File: src/rtl/demux_1x2_reg.sv
// rtl/demux_1x2_reg.sv - registered 1:2 demux, one holding slot per output channel.
// Optional drain counters (out0_count/out1_count) exist only when DEMUX_COUNT_EN is defined.
module demux_1x2_reg #(
  parameter int WIDTH = 2
) (
  input  logic             clk,
  input  logic             rst,
  input  logic             in_valid,
  output logic             in_ready,
  input  logic [WIDTH-1:0] in_data,
  input  logic             sel,
  output logic             out0_valid,
  input  logic             out0_ready,
  output logic [WIDTH-1:0] out0_data,
  output logic             out1_valid,
  input  logic             out1_ready,
  output logic [WIDTH-1:0] out1_data
`ifdef DEMUX_COUNT_EN
  ,
  output logic [7:0]       out0_count,
  output logic [7:0]       out1_count
`endif
);

  logic             out0_valid_q, out0_valid_d;
  logic             out1_valid_q, out1_valid_d;
  logic [WIDTH-1:0] out0_data_q, out0_data_d;
  logic [WIDTH-1:0] out1_data_q, out1_data_d;

  logic slot0_free, slot1_free;
  logic accept, load0, load1;

  // A slot can take a word when it is empty or being drained on this same edge.
  assign slot0_free = ~out0_valid_q | out0_ready;
  assign slot1_free = ~out1_valid_q | out1_ready;

  assign in_ready = sel ? slot1_free : slot0_free;
  assign accept   = in_valid & in_ready;
  assign load0    = accept & ~sel;
  assign load1    = accept & sel;

  always_comb begin
    out0_valid_d = out0_valid_q;
    out1_valid_d = out1_valid_q;
    out0_data_d  = out0_data_q;
    out1_data_d  = out1_data_q;

    if (load0) begin
      out0_valid_d = 1'b1;
      out0_data_d  = in_data;
    end else if (out0_ready) begin
      out0_valid_d = 1'b0;
    end

    if (load1) begin
      out1_valid_d = 1'b1;
      out1_data_d  = in_data;
    end else if (out1_ready) begin
      out1_valid_d = 1'b0;
    end
  end

  always_ff @(posedge clk) begin
    if (rst) begin
      out0_valid_q <= 1'b0;
      out1_valid_q <= 1'b0;
      out0_data_q  <= '0;
      out1_data_q  <= '0;
    end else begin
      out0_valid_q <= out0_valid_d;
      out1_valid_q <= out1_valid_d;
      out0_data_q  <= out0_data_d;
      out1_data_q  <= out1_data_d;
    end
  end

  assign out0_valid = out0_valid_q;
  assign out1_valid = out1_valid_q;
  assign out0_data  = out0_data_q;
  assign out1_data  = out1_data_q;

`ifdef DEMUX_COUNT_EN
  logic [7:0] out0_count_q, out0_count_d;
  logic [7:0] out1_count_q, out1_count_d;
  logic       drain0, drain1;

  assign drain0 = out0_valid_q & out0_ready;
  assign drain1 = out1_valid_q & out1_ready;

  // Counters wrap naturally at 8 bits.
  always_comb begin
    out0_count_d = out0_count_q + {7'd0, drain0};
    out1_count_d = out1_count_q + {7'd0, drain1};
  end

  always_ff @(posedge clk) begin
    if (rst) begin
      out0_count_q <= 8'd0;
      out1_count_q <= 8'd0;
    end else begin
      out0_count_q <= out0_count_d;
      out1_count_q <= out1_count_d;
    end
  end

  assign out0_count = out0_count_q;
  assign out1_count = out1_count_q;
`endif

endmodule

File: config.mk
export PLATFORM = asap7
export DESIGN_NAME = demux_1x2_reg
export DESIGN_NICKNAME = d
export VERILOG_FILES = /design/src/rtl/demux_1x2_reg.sv
export SDC_FILE = /design/constraint.sdc
export NUM_CORES = 1
export LEC_CHECK = 0
export BUFFER_PORTS_ARGS = -buffer_cell BUFx2_ASAP7_75t_R
export CAP_MARGIN = 15
export CORE_AREA = 1 1 5.1 5.3
export CORNER = BC
export CTS_CLUSTER_SIZE = 16
export DETAILED_ROUTE_END_ITERATION = 12
export DIE_AREA = 0 0 6.1 6.3
export HOLD_SLACK_MARGIN = 5.0
export PLACE_DENSITY = 0.47
export SLEW_MARGIN = 25
export SYNTH_ARGS = -nofsm -noshare
export SYNTH_HDL_FRONTEND = slang
export SYNTH_SLANG_ARGS = --single-unit
File: constraint.sdc
# times in ps, capacitances in fF
create_clock -name clk -period 250 [get_ports clk]
set_input_delay 75 -clock clk [delete_from_list [all_inputs] [get_ports clk]]
set_output_delay 75 -clock clk [all_outputs]
set_load 1 [all_outputs]
File: asap7_excerpts/config.mk
# From asap7/config.mk (excerpt)
# A value set with ?= is a default, which the design's own settings replace.
export DONT_USE_CELLS          = *x1p*_ASAP7* *xp*_ASAP7*
export DONT_USE_CELLS          += SDF* ICG*
export MIN_ROUTING_LAYER       ?= M2
export MIN_CLK_ROUTING_LAYER   ?= M4
export MAX_ROUTING_LAYER       ?= M7
File: asap7_excerpts/tech.lef
# From asap7/lef/asap7_tech_1x_201209.lef (excerpt)
LAYER M2
  TYPE ROUTING ;
  DIRECTION HORIZONTAL ;
  WIDTH 0.018 ;
  PITCH 0.045 0.036 ;
END M2
LAYER M3
  TYPE ROUTING ;
  DIRECTION VERTICAL ;
  PITCH 0.036 ;
  WIDTH 0.018 ;
END M3
LAYER M4
  TYPE ROUTING ;
  DIRECTION HORIZONTAL ;
  PITCH 0.048 ;
  WIDTH 0.024 ;
END M4
LAYER M5
  TYPE ROUTING ;
  DIRECTION VERTICAL ;
  PITCH 0.048 ;
  WIDTH 0.024 ;
END M5
LAYER M6
  TYPE ROUTING ;
  DIRECTION HORIZONTAL ;
  PITCH 0.064 ;
  WIDTH 0.032 ;
END M6
LAYER M7
  TYPE ROUTING ;
  DIRECTION VERTICAL ;
  PITCH 0.064 ;
  WIDTH 0.032 ;
  TYPE ROUTING ;
  DIRECTION VERTICAL ;
END M7
# From asap7/lef/asap7sc7p5t_28_R_1x_220121a.lef (excerpt)
SITE asap7sc7p5t
  CLASS CORE ;
  SIZE 0.054 BY 0.270 ;
END asap7sc7p5t
File: asap7_excerpts/setRC.tcl
# From asap7/setRC.tcl (excerpt)
# Resistance in kohm and capacitance in fF, per um of wire. Final timing uses extracted values instead.
set_layer_rc -layer M2 -resistance 4.62311E-02 -capacitance 1.84542E-01
set_layer_rc -layer M3 -resistance 3.63251E-02 -capacitance 1.53955E-01
set_layer_rc -layer M4 -resistance 2.03083E-02 -capacitance 1.89434E-01
set_layer_rc -layer M5 -resistance 1.93005E-02 -capacitance 1.71593E-01
set_layer_rc -layer M6 -resistance 1.18619E-02 -capacitance 1.76146E-01
set_layer_rc -layer M7 -resistance 1.25311E-02 -capacitance 1.47030E-01
set_wire_rc -signal -resistance 3.23151E-02 -capacitance 1.73323E-01
set_wire_rc -clock -resistance 5.13971E-02 -capacitance 1.44549E-01
File: asap7_excerpts/cells.lib
/* Parts of the Liberty data used for synthesis and timing (excerpt, values as in the source). It
   holds, for a selection of cell families, the type with the most total area after synthesis. Some
   cells of the worst setup path after layout are included. Delay tables are given for some arcs of
   that path, cut to the rows and columns near its slews and loads. Of an arc's conditions, only
   those that set its delay on the path are kept. The other tables are samples, cut to their first
   index points. All files have the units and conditions of the first. Other cells, attributes and
   tables are omitted. */
/* asap7/lib/NLDM/asap7sc7p5t_INVBUF_RVT_FF_nldm_220122.lib.gz */
library (asap7sc7p5t_INVBUF_RVT_FF_nldm_211120) {
  delay_model : table_lookup;
  capacitive_load_unit (1,ff);
  leakage_power_unit : "1pW";
  time_unit : "1ps";
  voltage_unit : "1V";
  nom_temperature : 0;
  nom_voltage : 0.77;
  operating_conditions (PVT_0P77V_0C) {
    process : 1;
    temperature : 0;
    voltage : 0.77;
  }
  lu_table_template (delay_template_7x7_x1) {
    variable_1 : input_net_transition;
    variable_2 : total_output_net_capacitance;
  }
  cell (BUFx2_ASAP7_75t_R) {
    area : 0.0729;
    pin (Y) {
      direction : output;
      function : "A";
      max_capacitance : 92.16;
      timing () {
        related_pin : "A";
        timing_sense : positive_unate;
        timing_type : combinational;
        cell_rise (delay_template_7x7_x1) {
          index_1 ("5, 10");
          index_2 ("1.44, 2.88");
          values ( \
            "12.833, 15.1458", \
            "14.375, 16.6819" \
          );
        }
      }
    }
    pin (A) {
      direction : input;
      capacitance : 0.577042;
    }
  }
  cell (INVx1_ASAP7_75t_R) {
    area : 0.04374;
    leakage_power () {
      value : 32.6162;
    }
    pin (Y) {
      direction : output;
      function : "!A";
      max_capacitance : 46.08;
    }
    pin (A) {
      direction : input;
      capacitance : 0.683716;
    }
  }
}
/* asap7/lib/NLDM/asap7sc7p5t_OA_RVT_FF_nldm_211120.lib.gz */
library (asap7sc7p5t_OA_RVT_FF_nldm_211120) {
  lu_table_template (delay_template_7x7_x1) {
    variable_1 : input_net_transition;
    variable_2 : total_output_net_capacitance;
  }
  cell (OA211x2_ASAP7_75t_R) {
    area : 0.11664;
    leakage_power () {
      value : 109.87;
    }
    pin (Y) {
      direction : output;
      function : "(A1 * B * C) + (A2 * B * C)";
      max_capacitance : 92.16;
    }
    pin (A1) {
      direction : input;
      capacitance : 0.541166;
    }
    pin (A2) {
      direction : input;
      capacitance : 0.570419;
    }
    pin (B) {
      direction : input;
      capacitance : 0.437017;
    }
    pin (C) {
      direction : input;
      capacitance : 0.447261;
    }
  }
  cell (OA21x2_ASAP7_75t_R) {
    area : 0.10206;
    pin (Y) {
      direction : output;
      function : "(A1 * B) + (A2 * B)";
      max_capacitance : 92.16;
      timing () {
        related_pin : "B";
        timing_sense : positive_unate;
        timing_type : combinational;
        when : "(A1 * !A2)";
        cell_rise (delay_template_7x7_x1) {
          index_1 ("10, 20");
          index_2 ("1.44, 2.88, 5.76");
          values ( \
            "17.1387, 19.688, 24.067", \
            "18.9316, 21.4773, 25.8598" \
          );
        }
      }
    }
    pin (A1) {
      direction : input;
      capacitance : 0.618357;
    }
    pin (A2) {
      direction : input;
      capacitance : 0.64849;
    }
    pin (B) {
      direction : input;
      capacitance : 0.636321;
    }
  }
}
/* asap7/lib/NLDM/asap7sc7p5t_SIMPLE_RVT_FF_nldm_211120.lib.gz */
library (asap7sc7p5t_SIMPLE_RVT_FF_nldm_250407) {
  lu_table_template (delay_template_7x7) {
    variable_1 : input_net_transition;
    variable_2 : total_output_net_capacitance;
  }
  cell (NAND2x1_ASAP7_75t_R) {
    area : 0.08748;
    pin (Y) {
      direction : output;
      function : "(!A) + (!B)";
      max_capacitance : 46.08;
      timing () {
        related_pin : "B";
        timing_sense : negative_unate;
        timing_type : combinational;
        cell_rise (delay_template_7x7) {
          index_1 ("20, 40, 80");
          index_2 ("0.72, 1.44, 2.88");
          values ( \
            "10.0462, 12.84, 17.2648", \
            "13.3297, 16.99, 22.7989", \
            "18.2496, 23.0692, 30.6842" \
          );
        }
      }
    }
    pin (A) {
      direction : input;
      capacitance : 1.07898;
    }
    pin (B) {
      direction : input;
      capacitance : 1.08055;
    }
  }
  cell (NOR2x1_ASAP7_75t_R) {
    area : 0.08748;
    pin (Y) {
      direction : output;
      function : "(!A * !B)";
      max_capacitance : 46.08;
      timing () {
        related_pin : "B";
        timing_sense : negative_unate;
        timing_type : combinational;
        cell_fall (delay_template_7x7) {
          index_1 ("5, 10");
          index_2 ("1.44, 2.88, 5.76");
          values ( \
            "7.58798, 11.061, 17.8188", \
            "9.07232, 12.5792, 19.3799" \
          );
        }
      }
    }
    pin (A) {
      direction : input;
      capacitance : 1.08944;
    }
    pin (B) {
      direction : input;
      capacitance : 1.10419;
    }
  }
  cell (OR4x1_ASAP7_75t_R) {
    area : 0.10206;
    cell_leakage_power : 68.2901;
    leakage_power () {
      value : 68.2901;
    }
    pin (Y) {
      direction : output;
      function : "(A) + (B) + (C) + (D)";
      max_capacitance : 46.08;
    }
    pin (A) {
      direction : input;
      capacitance : 0.65693;
    }
    pin (B) {
      direction : input;
      capacitance : 0.613645;
    }
    pin (C) {
      direction : input;
      capacitance : 0.612334;
    }
    pin (D) {
      direction : input;
      capacitance : 0.630443;
    }
  }
}
/* asap7/lib/NLDM/asap7sc7p5t_SEQ_RVT_FF_nldm_220123.lib */
library (asap7sc7p5t_SEQ_RVT_FF_nldm_220123) {
  power_lut_template (passive_power_template_7x1) {
    variable_1 : input_transition_time;
  }
  cell (DFFHQNx1_ASAP7_75t_R) {
    area : 0.2916;
    leakage_power () {
      value : 150.698;
    }
    pin (QN) {
      direction : output;
      function : "IQN";
      max_capacitance : 46.08;
    }
    pin (CLK) {
      direction : input;
      capacitance : 0.52201;
      internal_power () {
        when : "(!D * !QN)";
        fall_power (passive_power_template_7x1) {
          index_1 ("5, 10, 20");
          values ( \
            "0.729938, 0.724046, 0.718802" \
          );
        }
      }
    }
    pin (D) {
      direction : input;
      capacitance : 0.62135;
    }
    ff (IQN,IQNN) {
      clocked_on : "CLK";
      next_state : "!D";
    }
  }
}
* Word-level counts from Yosys, hierarchy flattened
Cells that the tools add are included.
Cells by class: mux-type cells 5, bitwise logic cells 8, reductions and logical operators 2
Operator list (number):
- $mux 1 | 5
- $reduce_bool 2->1 | 2
- $and 1x1->1 | 3
- $not 1->1 | 3
- $or 1x1->1 | 2
Storage, ports and cells: bits in registers 6, input bits 8, output and inout bits 7

* Logic depth before layout (Yosys ltp)
depth in word-level cells 6, depth in mapped cells 3, mapped depth without buffers 3

* Least setup slack after synthesis
No wires, ideal clock.
path kind in2out, start point in out1_ready, end point out in_ready, arrival time 109.1 ps, required time 175.0 ps, slack 65.9 ps, stages on the path 3, path through NOR2x1 > NAND2x1 > OA21x2
On the way: word-level cells in the longest chain between the ends 2
Ends and longest elaborated chain:
- from (decl) | line 16 | input logic out1_ready,
- $or 1x1->1 | line 35 | assign slot1_free = ~out1_valid_q | out1_ready;
- $mux 1 | line 37 | assign in_ready = sel ? slot1_free : slot0_free;
- to (decl) | line 9 | output logic in_ready,
No other way between the ends.

* Worst setup path in the final report
Ends and elaborated chain as after synthesis.

* Cells and area after synthesis, for the excerpt's cell types
Cells by type:
- DFFHQNx1 | number 6, total area 1.750 µm²
- OA211x2 | number 4, total area 0.467 µm²
- OA21x2 | number 4, total area 0.408 µm²
- INVx1 | number 9, total area 0.394 µm²
- OR4x1 | number 3, total area 0.306 µm²
- NOR2x1 | number 3, total area 0.262 µm²
- NAND2x1 | number 1, total area 0.087 µm²
- other types (3) | number 3, total area 0.262 µm²
- all cells | number 33, total area 3.937 µm²

* Slew, load and delay along the final worst setup path
Loads are pin plus wire capacitance. Wire resistance can move a delay away from a plain table lookup.
Launch: path kind in2out, input arrival 75.0 ps
Arc by arc:
- BUFx2 | timing arc A->Y, transitions rise->rise, wire delay to the input 0.0 ps, input slew 0.1 ps, fanout 2, output load 1.88 fF, arc delay 12.0 ps, output arrival 87.0 ps
- NOR2x1 | timing arc B->Y, transitions rise->fall, wire delay to the input 0.2 ps, input slew 8.9 ps, fanout 3, output load 2.59 fF, arc delay 11.5 ps, output arrival 98.6 ps
- NAND2x1 | timing arc B->Y, transitions fall->rise, wire delay to the input 0.2 ps, input slew 20.1 ps, fanout 1, output load 0.72 fF, arc delay 10.0 ps, output arrival 108.9 ps
- OA21x2 | timing arc B->Y, transitions rise->rise, wire delay to the input 0.1 ps, input slew 11.3 ps, fanout 1, output load 0.67 fF, arc delay 16.0 ps, output arrival 124.9 ps
- BUFx2 | timing arc A->Y, transitions rise->rise, wire delay to the input 0.0 ps, input slew 6.5 ps, fanout 1, output load 1.14 fF, arc delay 12.8 ps, output arrival 137.7 ps
End of the path: arrival time 137.9 ps, required time 175.0 ps, slack 37.1 ps

==> run summary <==
HP Class -> reg -> reg
Multi-input gate area -> 1.79 um2
Crit Path Max Fanout -> 3
clock latency on the worst-skew pair -> 26 ps
Crit. End Element -> output pin
Warnings, synthesis -> 1
CTS Buf Count -> 3
CP Launch Type -> primary input
worst endpoint required time -> 175 ps
syn nets -> 41
Clock Tree Root -> BUFx2
XOR/XNOR Fraction of Synth Area -> 0%
IO Pins -> 15
Final Hold Fails -> 0
Cell Pwr Density -> 14000 nW/um2
flop2flop setup slack -> 135 ps
Tmin final -> 213 ps
Fill cells -> 96
Starting Density -> 24.0%
GRT Overall Usage -> 2.81%
post-synthesis sequential area ratio -> 44.4%
first-pass GRT wire length -> 130 um
die area -> 38.4 um2
period utilization -> 85.1%
most numerous cell in the Yosys netlist -> INVx1
# Max-Cap Violations -> 0
largest net degree at the start of global routing -> 7
vias in the first global route -> 332
RSZ-0062 raised after global routing -> no
top_reg_cell synth -> DFFHQNx1
DIE WIDTH -> 6.10 um
first drt pass iteration count -> 2
hpwl dp -> 67 um
WS Path Type -> in -> out
# DRC -> 0
Layout Cells excl Fill -> 80
Post-CTS Setup Inserts -> 0
CP peak stage delay -> 16 ps
WL/cell -> 0.963 um
Mapped Cells -> 33
# hold bufs at CTS -> 0
synthesized area -> 3.94 um2
Seq cells post-synth -> 6
Fmax achieved -> 4.70 GHz
# resized after CTS -> 0
Max VDD drop -> 1860 uV
clock skew -> 0.117 ps
P_leak -> 3.35 nW
Arrival @ worst endpoint -> 138 ps
clk buf depth -> 2
Detail Route Antenna Nets -> 0
Setup WS pre-CTS -> 37.1 ps
via count -> 323
final setup vio count -> 0
final wirelength -> 77 um
Antenna diodes -> 0
Pins Over Slew Limit -> 0
dpl cells -> 77
Adder-Cell Fraction of Synth Area -> 0%
Layout area overhead -> 53.7%
clk sink count -> 6
slowest CP cell -> OA21x2
Synth area leaders -> DFFHQNx1, OA211x2, OA21x2
RePlAce Congestion -> 0.471
largest family of logic cells by synthesized area -> simple AND/OR/NAND/NOR gates
post-synth cell types -> 10
worst slew pin tran -> 25.7 ps
final net count -> 60
vias per cell -> 4.04
cell taking the most area after synthesis -> DFFHQNx1
CTS tree -> built
Reg area -> 1.75 um2
Avg Cell Area, Syn -> 0.119 um2
clock slew at reported path FFs -> 9 ps
port bufs -> 14
Max-Slew Margin vs Limit -> 92.0%
top post-synthesis cells by count -> INVx1, DFFHQNx1, OA211x2, OA21x2
maximum level of the CTS H-tree -> 1
most frequent CP cell -> BUFx2
setup TNS -> 0 ps
outcome -> completed
Compound-Gate Fraction of Synth Area -> 22.2%
crit path cell chain -> BUFx2, NOR2x1, NAND2x1, OA21x2, BUFx2
grt total ovfl -> 0
Core Area -> 16.4 um2
Setup WS post-layout -> 37.1 ps
Initial DRC Count -> 4
Die Y-Extent -> 6.30 um
share of cells above drive strength 1 -> 54.0%
post-synthesis simple-gate area fraction -> 23.3%
Yosys top cell area share -> 44.4%
FFs w/ async S/R, synth -> 0%
Core Rows -> 15
-- cell type report --
type                    instances  share of cell area [%]
multi-input cells              18                    29.6
clock buffers                   3                    3.61
well taps                      30                    14.5
flip-flops and latches          6                    28.9
repair buffers                 14                    16.9
inverters                       9                    6.51
-- routing by layer --
layer | vias to the layer above | GRT usage [%] | wire length (um)
M3 | 19 | 3.66 | 28
M5 | 0 | 2.39 | 5
M6 | 0 | 0 | 0
M4 | 11 | 2.75 | 11
M2 | 150 | 5.64 | 32
M1 | 143 | - | -
M7 | - | 0 | 0
-- where the power goes --
part	internal, W	leakage, nW	switching (W)	total [W]
registers	0.0000392	0.974	0.00000114	0.0000403
logic	0.00000847	2.24	0.00000656	0.0000150
clock network	0.0000159	0.130	0.0000133	0.0000293
total	0.0000636	3.35	0.0000210	0.0000846
-- sequential cells by signal, indices dropped and copies added (netlist names) --
name / count
out1_valid: 1
out0_valid: 1
out1_data: 2
out0_data: 2
-- stage by stage --
step | hold WS, ps | power, W | area [um2] | util (%)
2_1_floorplan | 50.6 | 0.0000495 | 3.94 | -
3_3_place_gp | 51.4 | 0.0000565 | 5.83 | 35.6
3_5_place_dp | 51.5 | 0.0000564 | 5.83 | 35.6
4_1_cts | 52.2 | 0.0000853 | 6.05 | 36.9
5_1_grt | 53.5 | 0.0000877 | 6.05 | 36.9
6_report | 51.7 | 0.0000846 | 6.05 | 36.9
-- logic make-up after synthesis --
logic type / Yosys count
AOI/OAI and AO/OA: 8
and+or+nand+nor: 10
buffers and inverters: 9
DFF: 6
-- worst paths after layout --
check                       startpoint                         to  depth (start not counted)
min          out1_data[1]$_SDFFE_PP0P_  out1_data[1]$_SDFFE_PP0P_                          2
min reg2reg  out1_data[1]$_SDFFE_PP0P_  out1_data[1]$_SDFFE_PP0P_                          2
max                         out1_ready                   in_ready                          5
max reg2reg    out1_valid$_SDFFE_PP0P_  out1_data[1]$_SDFFE_PP0P_                          3
-- critical path, delay by kind of cell --
family                 cells  cell delay [ps]
buffers and inverters      2               25
and+or+nand+nor            2               21
AOI/OAI and AO/OA          1               16
-- placed cells by master, fill, tap and decap left out, drive strengths merged --
cell | synthesis | layout
NAND2 | 1 | 1
BUF | 0 | 17
AND2 | 1 | 1
OR4 | 3 | 3
NOR2 | 3 | 3
INV | 9 | 9
OA211 | 4 | 4
AND3 | 1 | 1
OA21 | 4 | 4
OR2 | 1 | 1
DFFHQN | 6 | 6
Power figures use the tool's default switching activity.
